This run uses the IHP SG13G2 PDK with a modified .lib file. The gates' delay, capacitance and power values were changed, so the results differ from those of the original IHP SG13G2. The other PDK files (.lef, .gds, wire RC) are unchanged.

$ cat config.mk
export PLATFORM = ihp-sg13g2
export DESIGN_NAME = fifo_packer
export DESIGN_NICKNAME = d
export VERILOG_FILES = /design/src/rtl/fifo_packer_pkg.sv /design/src/rtl/fifo_packer.sv
export SDC_FILE = /design/constraint.sdc
export NUM_CORES = 1
export LEC_CHECK = 0
export ABC_AREA = 1
export BUFFER_PORTS_ARGS = -buffer_cell sg13g2_buf_4
export CAP_MARGIN = 20
export CORE_AREA = 18 18 81 84
export CTS_BUF_LIST = sg13g2_buf_8
export DETAILED_ROUTE_END_ITERATION = 8
export DIE_AREA = 0 0 99 102
export LIB_FILES = /design/modified/sg13g2_stdcell_typ_1p20V_25C.lib
export MAX_ROUTING_LAYER = Metal4
export PLACE_DENSITY = 0.65
export SLEW_MARGIN = 20
export SYNTH_ARGS = -nofsm -noshare
export SYNTH_HDL_FRONTEND = slang
export SYNTH_SLANG_ARGS = --single-unit
$ cat constraint.sdc
create_clock -name clk -period 2.95 [get_ports clk]
set_input_delay 0.295 -clock clk [delete_from_list [all_inputs] [get_ports clk]]
set_output_delay 0.295 -clock clk [all_outputs]
set_load 0.1 [all_outputs]
$ cat src/rtl/fifo_packer_pkg.sv
// -----------------------------------------------------------------------------
// fifo_packer_pkg
//   Shared definitions for the FiFo packer stage.
//   - state_t / FILL / HOLD : two-state controller encoding (legacy-compatible
//                             localparam constants rather than an enum type)
//   - cnt_width()           : width of a counter able to hold 0..pack inclusive
// -----------------------------------------------------------------------------
package fifo_packer_pkg;

    // Controller state encoding.
    typedef logic [0:0] state_t;

    // Accumulating entries popped from the FiFo.
    localparam state_t FILL = 1'b0;
    // Presenting a finished (full or flushed) word, waiting for the handshake.
    localparam state_t HOLD = 1'b1;

    // The counter must represent the value pack itself (a full word), not only
    // the slot indices 0..pack-1, hence the extra bit.
    function automatic int cnt_width(input int pack);
        return $clog2(pack) + 1;
    endfunction

endpackage : fifo_packer_pkg

$ cat src/rtl/fifo_packer.sv
// -----------------------------------------------------------------------------
// fifo_packer
//   Consumer stage for a narrow FiFo. Pops entries through the FiFo's
//   combinational-read interface, packs PACK of them into one wide word and
//   offers that word on a valid/ready port. A flush request closes a partially
//   filled word early and reports how many entries it carries.
//
// Parameters
//   DATA_W : width of one FiFo entry
//   PACK   : entries per output word (>= 2)
//   CNT_W  : derived counter width, holds 0..PACK (not overridable)
//
// Ports
//   clk           : clock, all state updates on the rising edge
//   reset         : synchronous, active-high reset
//   io_fifo_dout  : FiFo head entry, meaningful while io_fifo_empty is low
//   io_fifo_empty : FiFo empty flag
//   io_fifo_pop   : pop strobe; the head entry is consumed on this edge
//   io_flush      : single-cycle request to emit a partial word
//   io_out_data   : packed word, first popped entry in bits [DATA_W-1:0]
//   io_out_count  : number of valid entries in io_out_data (1..PACK)
//   io_out_valid  : output word valid (registered)
//   io_out_ready  : downstream accepts the word when valid & ready
// -----------------------------------------------------------------------------
module fifo_packer
    import fifo_packer_pkg::*;
#(
    parameter  int DATA_W = 2,
    parameter  int PACK   = 4,
    localparam int CNT_W  = cnt_width(PACK)
) (
    input  logic                     clk,
    input  logic                     reset,
    input  logic [DATA_W-1:0]        io_fifo_dout,
    input  logic                     io_fifo_empty,
    output logic                     io_fifo_pop,
    input  logic                     io_flush,
    output logic [DATA_W*PACK-1:0]   io_out_data,
    output logic [CNT_W-1:0]         io_out_count,
    output logic                     io_out_valid,
    input  logic                     io_out_ready
);

    localparam logic [CNT_W-1:0] CNT_ZERO = {CNT_W{1'b0}};
    localparam logic [CNT_W-1:0] CNT_FULL = CNT_W'(PACK);

    // Controller state and its next-state values.
    state_t                  state_r;
    state_t                  state_nxt_s;
    logic [CNT_W-1:0]        count_r;
    logic [CNT_W-1:0]        count_nxt_s;
    logic [CNT_W-1:0]        count_inc_s;
    logic [CNT_W-1:0]        out_count_r;
    logic [CNT_W-1:0]        out_count_nxt_s;
    logic                    valid_r;
    logic                    valid_nxt_s;

    // Datapath control.
    logic                    pop_s;
    logic                    acc_clear_s;
    logic [PACK-1:0]         slot_we_s;
    logic [DATA_W*PACK-1:0]  acc_s;

    // A pop is only offered while filling; reset blocks it so no entry is
    // consumed and then thrown away by the reset in the same cycle.
    assign pop_s = (state_r == FILL) & ~io_fifo_empty & ~reset;

    // Entry count after this cycle's pop (if any). Used both for the full-word
    // test and for the flush test, so a flush includes a same-cycle pop.
    assign count_inc_s = count_r + {{(CNT_W-1){1'b0}}, pop_s};

    // Next-state, counter and output-register decode for the two-state controller.
    always_comb begin
        state_nxt_s     = state_r;
        count_nxt_s     = count_r;
        out_count_nxt_s = out_count_r;
        valid_nxt_s     = valid_r;
        acc_clear_s     = 1'b0;
        case (state_r)
            FILL: begin
                count_nxt_s = count_inc_s;
                if (count_inc_s == CNT_FULL) begin
                    // Full word: forced hand-over, the counter can never pass PACK.
                    state_nxt_s     = HOLD;
                    out_count_nxt_s = CNT_FULL;
                    valid_nxt_s     = 1'b1;
                end else if (io_flush && (count_inc_s != CNT_ZERO)) begin
                    state_nxt_s     = HOLD;
                    out_count_nxt_s = count_inc_s;
                    valid_nxt_s     = 1'b1;
                end else begin
                    // Keep filling; a flush with nothing accumulated is dropped.
                    state_nxt_s     = FILL;
                    out_count_nxt_s = out_count_r;
                    valid_nxt_s     = 1'b0;
                end
            end
            HOLD: begin
                if (io_out_ready) begin
                    // Handshake: start the next word from slot 0 with a clean
                    // accumulator so a short word never carries stale bits.
                    state_nxt_s     = FILL;
                    count_nxt_s     = CNT_ZERO;
                    out_count_nxt_s = CNT_ZERO;
                    valid_nxt_s     = 1'b0;
                    acc_clear_s     = 1'b1;
                end else begin
                    // Word and count stay frozen; flush is ignored here.
                    state_nxt_s     = HOLD;
                    count_nxt_s     = count_r;
                    out_count_nxt_s = out_count_r;
                    valid_nxt_s     = 1'b1;
                end
            end
            default: begin
                // Unreachable encoding: recover to an empty FILL.
                state_nxt_s     = FILL;
                count_nxt_s     = CNT_ZERO;
                out_count_nxt_s = CNT_ZERO;
                valid_nxt_s     = 1'b0;
                acc_clear_s     = 1'b1;
            end
        endcase
    end

    // Controller registers with synchronous reset.
    always_ff @(posedge clk) begin
        if (reset) begin
            state_r     <= FILL;
            count_r     <= CNT_ZERO;
            out_count_r <= CNT_ZERO;
            valid_r     <= 1'b0;
        end else begin
            state_r     <= state_nxt_s;
            count_r     <= count_nxt_s;
            out_count_r <= out_count_nxt_s;
            valid_r     <= valid_nxt_s;
        end
    end

    // Accumulator: one register per slot, written only when the pop lands on
    // that slot index. pop_s is already zero outside FILL, so slots are frozen
    // while the word is being held.
    for (genvar g = 0; g < PACK; g++) begin : g_slot
        logic [DATA_W-1:0] slot_r;

        assign slot_we_s[g] = pop_s & (count_r == CNT_W'(g));

        // Per-slot storage with reset, post-handshake clear and pop write.
        always_ff @(posedge clk) begin
            if (reset) begin
                slot_r <= {DATA_W{1'b0}};
            end else if (acc_clear_s) begin
                slot_r <= {DATA_W{1'b0}};
            end else if (slot_we_s[g]) begin
                slot_r <= io_fifo_dout;
            end else begin
                slot_r <= slot_r;
            end
        end

        assign acc_s[g*DATA_W +: DATA_W] = slot_r;
    end

    // All outputs except the pop strobe come straight from flops.
    assign io_fifo_pop  = pop_s;
    assign io_out_data  = acc_s;
    assign io_out_count = out_count_r;
    assign io_out_valid = valid_r;

endmodule : fifo_packer

$ cat ihp-sg13g2_excerpts/config.mk
# Excerpt of ihp-sg13g2/config.mk
# A value set with ?= is a default, which the design's own settings replace.
export DONT_USE_CELLS += \
sg13g2_lgcp_1 \
sg13g2_sighold \
sg13g2_slgcp_1 \
sg13g2_dfrbp_2
export IO_PLACER_V ?= Metal2
export IO_PLACER_H ?= Metal3
export CORE_MARGIN ?= 17.5
export PLACE_DENSITY ?= 0.65
export MIN_ROUTING_LAYER    ?= Metal2
export MAX_ROUTING_LAYER    ?= Metal5
$ cat ihp-sg13g2_excerpts/tech.lef
# Excerpt of ihp-sg13g2/lef/sg13g2_tech.lef
LAYER Metal2
  TYPE ROUTING ;
  DIRECTION VERTICAL ;
  PITCH 0.48 ;
  WIDTH 0.20 ;
END Metal2
LAYER Metal3
  TYPE ROUTING ;
  DIRECTION HORIZONTAL ;
  PITCH 0.42 ;
  WIDTH 0.20 ;
END Metal3
LAYER Metal4
  TYPE ROUTING ;
  DIRECTION VERTICAL ;
  PITCH 0.48 ;
  WIDTH 0.20 ;
END Metal4
LAYER Metal5
  TYPE ROUTING ;
  DIRECTION HORIZONTAL ;
  PITCH 0.42 ;
  WIDTH 0.20 ;
END Metal5
# Excerpt of ihp-sg13g2/lef/sg13g2_stdcell.lef
SITE CoreSite
  CLASS CORE ;
  SIZE 0.48 BY 3.78 ;
END CoreSite
$ cat ihp-sg13g2_excerpts/setRC.tcl
# Excerpt of ihp-sg13g2/setRC.tcl
# Resistance in kohm and capacitance in pF, per um of wire. Final timing uses extracted values instead.
set_layer_rc -layer Metal2 -resistance 2.53519E-03 -capacitance 1.69121E-04
set_layer_rc -layer Metal3 -resistance 1.54329E-03 -capacitance 1.82832E-04
set_layer_rc -layer Metal4 -resistance 6.31424E-04 -capacitance 1.66454E-04
set_layer_rc -layer Metal5 -resistance 6.84051E-04 -capacitance 8.57431E-05
set_wire_rc -signal -resistance 2.07259E-03 -capacitance 1.73072E-04
set_wire_rc -clock -resistance 2.48603E-03 -capacitance 1.44812E-04
$ cat ihp-sg13g2_excerpts/modified/cells.lib
/* Modified .lib (not the original IHP SG13G2 values) */
/* Excerpt of the modified library that the flow read. It holds, for a selection of cell families,
   the type with the most instances after synthesis of the first run. Some cells of the worst setup
   path after synthesis of the first run are included. Delay tables are given for some arcs of that
   path, cut to the rows and columns near its slews and loads. The other tables are samples, cut to
   their first index points. Everything else is left out. */
/* /design/modified/sg13g2_stdcell_typ_1p20V_25C.lib (modified) */
library (sg13g2_stdcell_typ_1p20V_25C) {
  delay_model : table_lookup;
  capacitive_load_unit (1,pf);
  leakage_power_unit : "1pW";
  time_unit : "1ns";
  voltage_unit : "1V";
  nom_voltage : 1.2;
  power_lut_template (POWER_7x7ds1) {
    variable_1 : input_transition_time;
    variable_2 : total_output_net_capacitance;
  }
  lu_table_template (TIMING_DELAY_7x7ds1) {
    variable_1 : input_net_transition;
    variable_2 : total_output_net_capacitance;
  }
  power_lut_template (passive_POWER_7x1ds1) {
    variable_1 : input_transition_time;
  }
  cell (sg13g2_a21oi_1) {
    area : 9.072;
    cell_leakage_power : 159.123;
    pin (Y) {
      direction : "output";
      function : "!((A1*A2)+B1)";
      timing () {
        related_pin : "A1";
        timing_sense : negative_unate;
        timing_type : combinational;
        cell_rise (TIMING_DELAY_7x7ds1) {
          index_1 ("0.0966, 0.174, 0.3294");
          index_2 ("0.001, 0.0234");
          values ( \
            "0.098801, 0.28718", \
            "0.117962, 0.324295", \
            "0.141768, 0.389747" \
          );
        }
      }
      internal_power () {
        related_pin : "B1";
        rise_power (POWER_7x7ds1) {
          index_1 ("0.0186, 0.0966, 0.174");
          index_2 ("0.001, 0.0234");
          values ( \
            "0.00315284, 0.00378189", \
            "0.00306927, 0.00343201", \
            "0.00328577, 0.00332439" \
          );
        }
      }
    }
    pin (A1) {
      direction : "input";
      capacitance : 0.00286322;
    }
    pin (A2) {
      direction : "input";
      capacitance : 0.00289702;
    }
    pin (B1) {
      direction : "input";
      capacitance : 0.00273438;
    }
  }
  cell (sg13g2_buf_8) {
    area : 23.5872;
    cell_leakage_power : 568.006;
    pin (X) {
      direction : "output";
      function : "A";
      timing () {
        related_pin : "A";
        timing_sense : positive_unate;
        timing_type : combinational;
        cell_rise (TIMING_DELAY_7x7ds1) {
          index_1 ("0.0186, 0.0966");
          index_2 ("0.001, 0.1872, 0.312");
          values ( \
            "0.102243, 0.235541, 0.315818", \
            "0.171432, 0.306882, 0.386886" \
          );
        }
      }
    }
    pin (A) {
      direction : "input";
      capacitance : 0.00693828;
    }
  }
  cell (sg13g2_dfrbpq_1) {
    area : 48.9888;
    cell_leakage_power : 740.248;
    pin (Q) {
      direction : "output";
      function : "IQ";
      timing () {
        related_pin : "CLK";
        timing_sense : non_unate;
        timing_type : rising_edge;
        cell_rise (TIMING_DELAY_7x7ds1) {
          index_1 ("0.0186, 0.0966, 0.174");
          index_2 ("0.039, 0.0648, 0.108");
          values ( \
            "0.439688, 0.558992, 0.757431", \
            "0.503202, 0.621912, 0.820483", \
            "0.545594, 0.664286, 0.862795" \
          );
        }
      }
    }
    pin (CLK) {
      direction : "input";
      capacitance : 0.00224344;
      internal_power () {
        rise_power (passive_POWER_7x1ds1) {
          index_1 ("0.0186, 0.0966, 0.174");
          values ( \
            "0.0106049, 0.0102341, 0.0102594" \
          );
        }
      }
    }
    pin (D) {
      direction : "input";
      capacitance : 0.00114989;
    }
    pin (RESET_B) {
      direction : "input";
      capacitance : 0.00412019;
    }
    ff (IQ,IQN) {
      clear : "RESET_B'";
      clocked_on : "CLK";
      next_state : "D";
    }
  }
  cell (sg13g2_inv_1) {
    area : 5.4432;
    cell_leakage_power : 89.4645;
    pin (Y) {
      direction : "output";
      function : "!(A)";
      timing () {
        related_pin : "A";
        timing_sense : negative_unate;
        timing_type : combinational;
        cell_rise (TIMING_DELAY_7x7ds1) {
          index_1 ("0.0186, 0.0966");
          index_2 ("0.001, 0.0234, 0.039");
          values ( \
            "0.0294075, 0.121403, 0.183236", \
            "0.0569618, 0.182152, 0.246449" \
          );
        }
      }
    }
    pin (A) {
      direction : "input";
      capacitance : 0.00289612;
    }
  }
  cell (sg13g2_nand2_1) {
    area : 7.2576;
    cell_leakage_power : 77.1833;
    pin (Y) {
      direction : "output";
      function : "!(A*B)";
      timing () {
        related_pin : "A";
        timing_sense : negative_unate;
        timing_type : combinational;
        cell_rise (TIMING_DELAY_7x7ds1) {
          index_1 ("0.0186, 0.0966, 0.174, 0.3294, 0.6408");
          index_2 ("0.001, 0.0234, 0.039");
          values ( \
            "0.0308965, 0.11813, 0.176931", \
            "0.0594396, 0.176138, 0.237036", \
            "0.0736838, 0.222099, 0.29027", \
            "0.0915755, 0.293332, 0.378919", \
            "0.111888, 0.396753, 0.51223" \
          );
        }
      }
      internal_power () {
        related_pin : "B";
        rise_power (POWER_7x7ds1) {
          index_1 ("0.0186, 0.0966, 0.174");
          index_2 ("0.001, 0.0234");
          values ( \
            "0.00251278, 0.00270283", \
            "0.00231626, 0.00252747", \
            "0.00246613, 0.00244804" \
          );
        }
      }
    }
    pin (A) {
      direction : "input";
      capacitance : 0.0024819;
    }
    pin (B) {
      direction : "input";
      capacitance : 0.00256118;
    }
  }
  cell (sg13g2_nand2_2) {
    area : 10.8864;
    pin (Y) {
      direction : "output";
      function : "!(A*B)";
      timing () {
        related_pin : "B";
        timing_sense : negative_unate;
        timing_type : combinational;
        cell_rise (TIMING_DELAY_7x7ds1) {
          index_1 ("0.0186, 0.0966");
          index_2 ("0.001, 0.0468, 0.078");
          values ( \
            "0.0334733, 0.122842, 0.181946", \
            "0.0663309, 0.181565, 0.242474" \
          );
        }
      }
    }
    pin (A) {
      direction : "input";
      capacitance : 0.00480879;
    }
    pin (B) {
      direction : "input";
      capacitance : 0.00491329;
    }
  }
  cell (sg13g2_nor2_1) {
    area : 7.2576;
    cell_leakage_power : 82.0943;
    pin (Y) {
      direction : "output";
      function : "!(A+B)";
    }
    pin (A) {
      direction : "input";
      capacitance : 0.00307109;
    }
    pin (B) {
      direction : "input";
      capacitance : 0.00294825;
    }
  }
  cell (sg13g2_nor2_2) {
    area : 10.8864;
    pin (Y) {
      direction : "output";
      function : "!(A+B)";
      timing () {
        related_pin : "A";
        timing_sense : negative_unate;
        timing_type : combinational;
        cell_fall (TIMING_DELAY_7x7ds1) {
          index_1 ("0.6408, 1.263");
          index_2 ("0.001, 0.0234, 0.039");
          values ( \
            "0.17134, 0.347431, 0.428753", \
            "0.223219, 0.470044, 0.587254" \
          );
        }
      }
    }
    pin (A) {
      direction : "input";
      capacitance : 0.00586135;
    }
    pin (B) {
      direction : "input";
      capacitance : 0.00566036;
    }
  }
  cell (sg13g2_o21ai_1) {
    area : 9.072;
    cell_leakage_power : 110.177;
    pin (Y) {
      direction : "output";
      function : "!((A1+A2)*B1)";
      timing () {
        related_pin : "A1";
        timing_sense : negative_unate;
        timing_type : combinational;
        cell_rise (TIMING_DELAY_7x7ds1) {
          index_1 ("0.0186, 0.0966, 0.174");
          index_2 ("0.001, 0.0234");
          values ( \
            "0.128336, 0.429364", \
            "0.183069, 0.491581", \
            "0.218657, 0.544829" \
          );
        }
      }
    }
    pin (A1) {
      direction : "input";
      capacitance : 0.00279839;
    }
    pin (A2) {
      direction : "input";
      capacitance : 0.0027727;
    }
    pin (B1) {
      direction : "input";
      capacitance : 0.00266399;
    }
  }
  cell (sg13g2_tiehi) {
    area : 7.2576;
    cell_leakage_power : 72.002;
    pin (L_HI) {
      direction : "output";
      function : "1";
    }
  }
  cell (sg13g2_xor2_1) {
    area : 14.5152;
    cell_leakage_power : 243.958;
    pin (X) {
      direction : "output";
      function : "(A^B)";
      timing () {
        related_pin : "A";
        timing_sense : non_unate;
        timing_type : combinational;
        cell_rise (TIMING_DELAY_7x7ds1) {
          index_1 ("0.0186, 0.0966");
          index_2 ("0.001, 0.0234");
          values ( \
            "0.100422, 0.326041", \
            "0.149351, 0.382642" \
          );
        }
      }
    }
    pin (A) {
      direction : "input";
      capacitance : 0.0053431;
    }
    pin (B) {
      direction : "input";
      capacitance : 0.00477612;
    }
  }
}
(results with the modified .lib)
## Use of the excerpt's cells after synthesis of the first run

Instances and area:

| cell | number | area of all instances (µm²) |
|---|---|---|
| a21oi_1 | 17 | 154.2 |
| dfrbpq_1 | 15 | 734.8 |
| inv_1 | 13 | 70.8 |
| nand2_1 | 10 | 72.6 |
| o21ai_1 | 8 | 72.6 |
| nor2_1 | 3 | 21.8 |
| nand2_2 | 2 | 21.8 |
| buf_8 | 1 | 23.6 |
| xor2_1 | 1 | 14.5 |
| nor2_2 | 1 | 10.9 |
| tiehi | 1 | 7.3 |
| types not in the excerpt (6) | 15 | 163.3 |
| total | 87 | 1368.1 |

## Cell delays on the worst setup path before layout of the first run

Ideal clock, no wire load.

- Path type: register to register
- Clock arrival at the launching flip-flop: 0.0000 ns

Arc by arc:

| cell | timing arc | transitions | input transition (ns) | fanout | output load (pF) | cell delay (ns) |
|---|---|---|---|---|---|---|
| dfrbpq_1 | CLK -> Q | rise -> rise | 0.0000 | 3 | 0.1080 | 0.7423 |
| nor2_2 | A -> Y | rise -> fall | 0.7340 | 3 | 0.0073 | 0.2319 |
| nand2_1 | A -> Y | fall -> rise | 0.1887 | 4 | 0.0172 | 0.1864 |
| nand2b_1 | B -> Y | rise -> fall | 0.1487 | 1 | 0.0024 | 0.1066 |
| nand2_1 | A -> Y | fall -> rise | 0.0595 | 2 | 0.0081 | 0.0783 |
| nand2_2 | B -> Y | rise -> fall | 0.0954 | 3 | 0.0072 | 0.0984 |
| nand2b_1 | A_N -> Y | fall -> fall | 0.0680 | 1 | 0.0047 | 0.1347 |
| nand2_2 | B -> Y | fall -> rise | 0.0764 | 4 | 0.0104 | 0.0800 |
| nand3_1 | A -> Y | rise -> fall | 0.0610 | 1 | 0.0029 | 0.0950 |
| a21oi_1 | A1 -> Y | fall -> rise | 0.1801 | 1 | 0.0011 | 0.1202 |

- Arrival: 1.8736 ns
- Required time: 2.7337 ns
- Path slack: 0.8601 ns

(results with the modified .lib)
==> metrics.cfg, run 1 <==
[routing]
drt_wl_total_um=2430
wl_per_cell_um=19.2
antenna_left=0
wl_metal2_um=1200
wl_metal4_um=33
vias=644
drtIter0Drc=31
wl_metal3_um=1190
first_pass_iters=4
vias_per_cell=5.11
drc_errors=0

[worst_setup_path]
path_class=reg -> reg
rr_startpoint=io_out_valid
crit_arrival_ns=1.85
worstPathRequired_ns=2.97
end_kind=flip-flop
r2r-end=io_out_count[1]
ff2ff_setup_slack_ns=1.13
startpoint_type=flip-flop
worst_r2r_path_depth=8
critPathMaxFanout=8
setup.worst_path.start=io_out_valid

[cts]
cts_tree=built
cts_root_buffer=buf_8
cts_resized=0
ctsHoldBuffers=0
postCtsSetupBuffers=0
ctsLongestPathBuffers=2
clock_latency_ns=0.26
clock-sinks=15
htree_levels=2
clk_pin_slew_ns=0.04
cts_made_buffers=5

[pwr]
powerDensity_nw_per_um2=314
p_int_mw=0.473
irDropWorstVdd_mv=1.48
netSwitchingFraction_pct=18.6
seqPwrFrac_pct=48.5
p_switching_mw=0.108
p_leak_nw=175
pwr-share-comb_pct=14.2
clockPowerShare_pct=37.3

[sta]
max_freq_mhz=548
drv_fanout=0
holdWs_ns=0.366
final_max_slew_viol_count=0
worstMarginPinSlew_ns=0.426
fin_skew_ns=0.00191
timing.setup.tns_ns=0
rsz0062_at_grt=false
hold_viol=0
maxSlewHeadroom_pct=83.0
fin_crit_sh_pct=61.8
setup_violations=0
fin_crit_ns=1.82

[cells_and_area]
drive_gt1_share_pct=23.0
design_area_um2=1850
final_nets=134
multi_input_comb_area_um2=523
area_delta_synth_final_pct=35.3
mostFrequentLayoutCells=buf_4 (19), a21oi_1 (17), dfrbpq_1 (15), tiehi (15), inv_1 (14)
fillers=252
register_area_um2=735
layout_commonest_cell=buf_4
antenna_cells=0

[synth]
synthCells=87
ys.flop_type=dfrbpq_1
yosys.area.top_type=dfrbpq_1
yosysWarnings=1
ys_ff_latch=15
synth_top_area_share_pct=53.7
synth-seq-area-share_pct=53.7
yosysUniqueCellTypes=17
postSynthAreaPerCell_um2=15.7
synthTopCellsByArea=dfrbpq_1 (54%), a21oi_1 (11%), nand2_1 (5.3%)
post_synth_instance_area_um2=1370

[global_route]
antenna_found_initial=0
track_usage_pct=5.39
grt_pass1_vias=697
grt_pass1_wl_um=4080
grt_remaining_overflow=0
grt_max_degree=9

[floorplan]
start_util_pct=34.1
coreArea_um2=4010
placementRows=17
dieArea_um2=10100
die_width_um=99
die_h_um=102
taps=0
pin_count=20

[worst_hold_path]
whs_endpoint=io_out_count[1]
hold_depth=3
hold_path_class=in -> reg
hold_path.startpoint=io_flush

[placed_design]
dp_hpwl_um=1940
io_buffers=19
place_congestion=0.585
placed_area_um2=1730

[outcome]
status=complete, no violations

[run]
maxCapViolCount=0

[cell usage after synthesis (all sizes together) (2+ instances only)]
cell / n
nor2: 4
inv: 13
dfrbpq: 15
nor4: 2
buf: 2
nand2b: 2
o21ai: 8
nand2: 12
nand3: 8
a21oi: 17
[how the worst max path moves through the flow]
stage / slack (ns) / endpoint / cells after the start
floorplan: 0.86 / io_out_count[0] / 9
CTS: 1.11 / io_out_count[1] / 8
finish: 1.13 / io_out_count[1] / 8
detailed placement: 1.14 / io_out_count[1] / 8
global placement: 1.20 / io_out_count[1] / 9
global route: 0.76 / io_out_count[1] / 8
[power by group through the flow]
| stage | Combinational (mW) | Clock (mW) | Sequential, mW |
|---|---|---|---|
| floorplan | 0.0348 | 0 | 0.309 |
| global placement | 0.0822 | 0 | 0.285 |
| detailed placement | 0.0828 | 0 | 0.285 |
| CTS | 0.0829 | 0.221 | 0.282 |
| global route | 0.0894 | 0.231 | 0.282 |
| finish | 0.0825 | 0.217 | 0.282 |
[metrics by stage]
stage          util, %  setup WS (ns)  total power, mW  instances
2_1_floorplan        -          0.860            0.344        101
3_3_place_gp      43.1           1.20            0.367        120
3_5_place_dp      43.1           1.14            0.368        120
4_1_cts           46.2           1.11            0.586        126
5_1_grt           46.2          0.762            0.602        126
6_report          46.2           1.13            0.581        126
[metal layers]
layer / vias to the layer above / GRT usage [%] / share of wire [%]
Metal5: - / - / 0
Metal4: 0 / 0 / 1.4
Metal3: 8 / 6.39 / 49
Metal2: 271 / 9.50 / 49
Metal1: 365 / - / -
[flip-flops by register name, summed over array words and instances (netlist names)]
name	count
io_out_valid	1
count_r	3
io_out_count	3
g_slot.slot_r	8
[layout make-up]
type | count | share of cell area (%)
sequential | 15 | 39.7
multi-input combinational | 56 | 28.2
timing repair buffer | 21 | 15.7
clock buffer | 5 | 6.37
tie | 15 | 5.88
inverter | 13 | 3.82
clock inverter | 1 | 0.294
[critical path: stages, from the launching register on]
cell and delay (ns):
dfrbpq_1 0.40, nor2_2 0.17, nand4_1 0.26, nand2_1 0.17
nand2_2 0.11, nand2b_1 0.15, nand2_2 0.09, nand3_1 0.11
a21oi_1 0.12
[logic make-up (layout without fill, tap and decap cells)]
kind of cell,count (synthesis),after routing,share of synthesized area [%]
flip-flops,15,15,53.7
AND/OR/NAND/NOR,30,30,20.6
XOR/XNOR,1,1,1.06
AO/OA/AOI/OAI,25,25,16.6
other,1,15,0.531
buffers and inverters,15,40,7.56
Power figures use the tool's default switching activity.
==> inputs of run 2 (changes only) <==
--- a/config.mk
+++ b/config.mk
@@ -14,7 +14,7 @@
 export DIE_AREA = 0 0 99 102
 export LIB_FILES = /design/modified/sg13g2_stdcell_typ_1p20V_25C.lib
 export MAX_ROUTING_LAYER = Metal4
-export PLACE_DENSITY = 0.65
+export PLACE_DENSITY = 0.67
 export SLEW_MARGIN = 20
 export SYNTH_ARGS = -nofsm -noshare
 export SYNTH_HDL_FRONTEND = slang
==> constraint.sdc (replaced) <==
create_clock -name clk -period 1.6 [get_ports clk]
set_input_delay 0.16 -clock clk [delete_from_list [all_inputs] [get_ports clk]]
set_output_delay 0.16 -clock clk [all_outputs]
set_load 0.1 [all_outputs]
(results with the modified .lib)
==> run 2 against run 1 <==
  * The run now ends with negative setup slack unresolved
  * Die area unchanged
  * Flip-flop and latch count unchanged
  * Register-to-register slack lost 1.3 ns
  * Critical endpoint is now g_slot[0].slot_r[0]
  * Largest cell class unchanged
  * Largest power group unchanged
==> metrics.cfg, run 2 (synthesis results as in run 1) <==
[worst_setup_path]
worst_r2r_path_depth=8  ; unchanged
startpoint_type=flip-flop
critPathMaxFanout=4  ; -4
ff2ff_setup_slack_ns=-0.13  ; -1.26 ns
worstPathCellList=nor2_2 > buf_1 > nand2_2 > buf_1 > nor4_2 > inv_1 > o21ai_1 > a21oi_1
cp_slowest_cell=dfrbpq_2
crit_arrival_ns=1.79  ; -0.06 ns
path_class=reg -> reg
worstPathRequired_ns=1.66  ; -1.31 ns
end_kind=flip-flop
cpMostUsedCell=buf_1
cpPeakStageDelay_ns=0.32  ; -0.08 ns

[routing]
first_pass_iters=4  ; unchanged
antenna_left=0  ; unchanged
drt_wl_total_um=2700  ; +11%
drc_errors=0  ; unchanged
drtIter0Drc=43  ; +39%
vias_per_cell=5.04  ; -1.3%
vias=701  ; +8.9%
wl_per_cell_um=19.4  ; +1.0%

[cts]
cts_root_buffer=buf_8
cts_tree=built
ctsLongestPathBuffers=2  ; unchanged
clock_latency_ns=0.27  ; about the same
cts_made_buffers=5  ; unchanged
clk_pin_slew_ns=0.05  ; about the same
htree_levels=2  ; unchanged
clock-sinks=15  ; unchanged

[placed_design]
io_buffers=19  ; unchanged
place_congestion=0.583  ; -0.34%
dp_cells=125  ; +4.2%
dp_hpwl_um=2090  ; +7.6%
placed_area_um2=1770  ; +2.4%

[cells_and_area]
regMostFlops=g_slot.slot_r
design_area_um2=2010  ; +8.6%
final_util_pct=50.1  ; +4.0 points
largest_register_ffs=8  ; unchanged
drive_gt1_share_pct=27.3  ; +4.3 points
layout_commonest_cell=buf_4
antenna_cells=0  ; unchanged
mostFrequentLayoutCells=buf_4 (18), a21oi_1 (16), inv_1 (15), tiehi (15), dfrbpq_1 (14)
instances_no_fill=139  ; +10%
final_nets=145  ; +8.2%
area_delta_synth_final_pct=46.9

[floorplan]
start_util_pct=34.1  ; unchanged
die_h_um=102  ; unchanged
dieArea_um2=10100  ; unchanged
placementRows=17  ; unchanged
coreArea_um2=4010  ; unchanged
pin_count=20  ; unchanged
taps=0  ; unchanged
die_width_um=99  ; unchanged

[sta]
rsz0062_at_grt=true
final_max_slew_viol_count=0  ; unchanged
fin_crit_ns=1.73  ; -0.0949 ns
setup_violations=11  ; +11
max_freq_mhz=579  ; +5.5%
setup_slack_ns=-0.129  ; -1.26 ns
fin_crit_sh_pct=108  ; +46 points
maxSlewHeadroom_pct=83.5  ; +0.44 points
worstMarginPinSlew_ns=0.415  ; -0.0110 ns
holdWs_ns=0.222  ; -0.145 ns
timing.setup.tns_ns=-0.752  ; -0.752 ns
drv_fanout=0  ; unchanged
fin_skew_ns=0.00335  ; +0.00145 ns
hold_viol=0  ; unchanged

[outcome]
status=complete, but fails checks
violations=negative setup slack

[global_route]
grt_pass1_vias=736  ; +5.6%
grt_remaining_overflow=0  ; unchanged
antenna_found_initial=0  ; unchanged
grt_max_degree=9  ; unchanged
grt_pass1_wl_um=4450  ; +9.2%
track_usage_pct=5.82  ; +0.43 points

[run]
maxCapViolCount=0  ; unchanged

[pwr]
irDropWorstVdd_mv=3.53  ; +140%
p_leak_nw=165  ; -5.4%
powerDensity_nw_per_um2=557  ; +77%

[worst_hold_path]
hold_path_class=in -> reg
hold_depth=3  ; unchanged

-- run 2: final timing paths --
path	startpoint	end
worst max register to register	io_out_valid	g_slot[0].slot_r[0]
worst min-delay path	io_flush	io_out_count[1]
worst max-delay path	io_out_valid	g_slot[0].slot_r[0]
worst min register to register	g_slot[0].slot_r[0]	g_slot[0].slot_r[0]
-- run 2: final cells by class --
cell class	count	area, um2
clock inverter	3	16.3
tie	15	109
multi-input combinational	56	535
clock buffer	5	118
timing repair buffer	32	423
fill	239	2000
sequential	15	737
inverter	13	72.6
-- run 2: metal layers --
layer   up-vias  wire length (um)  GRT usage [%]
Metal1      388                 -              -
Metal2      305              1380           10.6
Metal3        8              1290           6.65
Metal4        0                34              0
Metal5        -                 0              -
-- run 2: worst max-delay path, delay by kind of cell (launching register included) --
family / cells / cell delay [ns]
and+or+nand+nor: 3 / 0.44
DFF: 1 / 0.32
buffers and inverters: 3 / 0.48
AOI/OAI and AO/OA: 2 / 0.28
-- run 2: stage by stage --
step	power (mW)	setup WS [ns]
3_5_place_dp	0.687	-0.0458
4_1_cts	1.11	-0.0805
3_3_place_gp	0.684	0.0395
2_1_floorplan	0.634	-0.168
6_report	1.12	-0.129
5_1_grt	1.16	-0.309
-- run 2: repair_timing --
action                                  4_1_cts  5_1_grt
hold buffers                                  0        0
resized for setup                             3        7
setup buffers                                 0        7
endpoints found under the setup margin        6       15
pin swaps                                     1        3
-- run 2: where the power goes --
| part | switching [mW] | internal, mW |
|---|---|---|
| Sequential | 0.00659 | 0.508 |
| Combinational | 0.110 | 0.0777 |
| Clock | 0.103 | 0.314 |
| Total | 0.219 | 0.900 |
==> inputs of run 3 (changes only) <==
--- a/config.mk
+++ b/config.mk
@@ -14,7 +14,7 @@
 export DIE_AREA = 0 0 99 102
 export LIB_FILES = /design/modified/sg13g2_stdcell_typ_1p20V_25C.lib
 export MAX_ROUTING_LAYER = Metal4
-export PLACE_DENSITY = 0.67
+export PLACE_DENSITY = 0.65
 export SLEW_MARGIN = 20
 export SYNTH_ARGS = -nofsm -noshare
 export SYNTH_HDL_FRONTEND = slang
==> constraint.sdc (replaced) <==
create_clock -name clk -period 1.82 [get_ports clk]
set_input_delay 0.182 -clock clk [delete_from_list [all_inputs] [get_ports clk]]
set_output_delay 0.182 -clock clk [all_outputs]
set_load 0.1 [all_outputs]
(results with the modified .lib)
==> run 3 against run 2 <==
  * The run now ends clean
  * Cell area down 6.7%
  * Core utilization down 3.3 points
  * Highest routed layer unchanged
  * Setup slack better by 0.23 ns
  * Sequential share of layout area up 2.6 points
  * Power down 15%
  * Via count down 6.4%
  * Final cell count down 7.2%
  * Global-route usage down 0.086 points
  * Non-clock buffer count down 10
  * Worst hold slack better by 0.031 ns
  * Die area unchanged
  * Clock skew up 0.00057 ns
==> metrics.cfg, run 3 (synthesis results as in run 1) <==
[outcome]
status=complete, no violations

[floorplan]
die_width_um=99  ; unchanged
placementRows=17  ; unchanged
taps=0  ; unchanged
pin_count=20  ; unchanged
coreArea_um2=4010  ; unchanged
die_h_um=102  ; unchanged
dieArea_um2=10100  ; unchanged
start_util_pct=34.1  ; unchanged

[global_route]
grt_pass1_wl_um=4360  ; -2.1%
grt_remaining_overflow=0  ; unchanged
track_usage_pct=5.73  ; -0.086 points
grt_pass1_vias=687  ; -6.7%
grt_max_degree=9  ; unchanged
antenna_found_initial=0  ; unchanged

[cts]
clock-sinks=15  ; unchanged
ctsHoldBuffers=0  ; unchanged
clock_latency_ns=0.27  ; about the same
cts_root_buffer=buf_8
cts_tree=built
htree_levels=2  ; unchanged
cts_made_buffers=5  ; unchanged
clk_pin_slew_ns=0.04  ; about the same
ctsLongestPathBuffers=2  ; unchanged

[placed_design]
placed_area_um2=1730  ; -2.3%
dp_cells=120  ; -4.0%
io_buffers=19  ; unchanged
dp_hpwl_um=2050  ; -2.0%
place_congestion=0.583  ; about the same

[pwr]
powerDensity_nw_per_um2=509  ; -8.6%
irDropWorstVdd_mv=2.59  ; -27%
power.total_mw=0.955  ; -15%
p_leak_nw=175  ; +5.7%

[cells_and_area]
final_nets=135  ; -6.9%
regMostFlops=g_slot.slot_r
design_area_um2=1880  ; -6.7%
area_delta_synth_final_pct=37.1
largest_register_ffs=8  ; unchanged
antenna_cells=0  ; unchanged
drive_gt1_share_pct=24.0  ; -3.3 points
mostFrequentLayoutCells=buf_4 (19), inv_1 (16), a21oi_1 (16)
instances_no_fill=129  ; -7.2%
layout_commonest_cell=buf_4

[run]
maxCapViolCount=0  ; unchanged

[worst_setup_path]
end_kind=output port
worstPathRequired_ns=1.64  ; -0.02 ns
crit_arrival_ns=1.54  ; -0.25 ns
startpoint_type=flip-flop
path_class=reg -> out
critPathMaxFanout=8  ; +4
worst_r2r_path_depth=8  ; unchanged

[routing]
wl_metal4_um=24  ; -29%
drt_wl_total_um=2530  ; -6.3%
first_pass_iters=4  ; unchanged
vias=656  ; -6.4%
drtIter0Drc=79  ; +84%
antenna_left=0  ; unchanged
drc_errors=0  ; unchanged
wl_metal2_um=1280  ; -7.2%
wl_per_cell_um=19.6  ; +1.0%
vias_per_cell=5.09  ; +0.83%
wl_metal3_um=1230  ; -4.7%

[sta]
worstMarginPinSlew_ns=0.428  ; +0.0137 ns
rsz0062_at_grt=true
max_freq_mhz=581
holdWs_ns=0.252  ; +0.0307 ns
final_max_slew_viol_count=0  ; unchanged
drv_fanout=0  ; unchanged
fin_crit_ns=1.72
hold_viol=0  ; unchanged
timing.setup.tns_ns=0  ; +0.752 ns
setup_violations=0  ; -11
maxSlewHeadroom_pct=82.9  ; -0.55 points
fin_crit_sh_pct=94.6
fin_skew_ns=0.00392  ; +0.000566 ns

[worst_hold_path]
hold_path_class=in -> reg
hold_depth=3  ; unchanged

run 3: path summary, 6_finish.rpt:
| check | startpoint | endpoint | slack [ns] |
|---|---|---|---|
| setup / recovery | io_out_valid | io_out_valid | 0.1 |
| hold / removal | io_flush | io_out_count[0] | 0.25 |
| setup reg to reg | io_out_valid | io_out_count[2] | 0.11 |
| hold reg to reg | g_slot[0].slot_r[0] | g_slot[0].slot_r[0] | 0.49 |
run 3: metal layers:
metal	global-route usage [%]	vias up	share of wire, %
Metal1	-	369	-
Metal2	9.92	281	51
Metal3	6.95	6	48
Metal4	0	0	0.95
Metal5	-	-	0
run 3: area by class of cell:
type                    count  area, um2
flip-flops and latches     15        737
clock buffers               5        118
clock inverters             3       16.3
inverters                  13       70.8
repair buffers             22        298
fillers                   247       2130
tie cells                  15        109
multi-input cells          56        528
run 3: metrics by stage:
stage / setup slack, ns / util [%]
floorplan: 0.0430 / -
global placement: 0.198 / 43.1
detailed placement: 0.151 / 43.1
CTS: 0.113 / 46.5
global route: -0.123 / 46.8
finish: 0.0991 / 46.8
run 3: where the power goes:
| group | internal, mW | switching, mW |
|---|---|---|
| registers | 0.447 | 0.00794 |
| logic | 0.0490 | 0.0893 |
| clock network | 0.276 | 0.0852 |
| total | 0.772 | 0.182 |
run 3: critical path: stages, from the launching register on:
cell	delay (ns)
dfrbpq_2	0.34
buf_1	0.17
buf_1	0.30
buf_4	0.47
run 3: repair_timing:
action                     CTS  global route
setup endpoints to repair    0             7
setup buffers                0             1
gates resized for setup      0             1
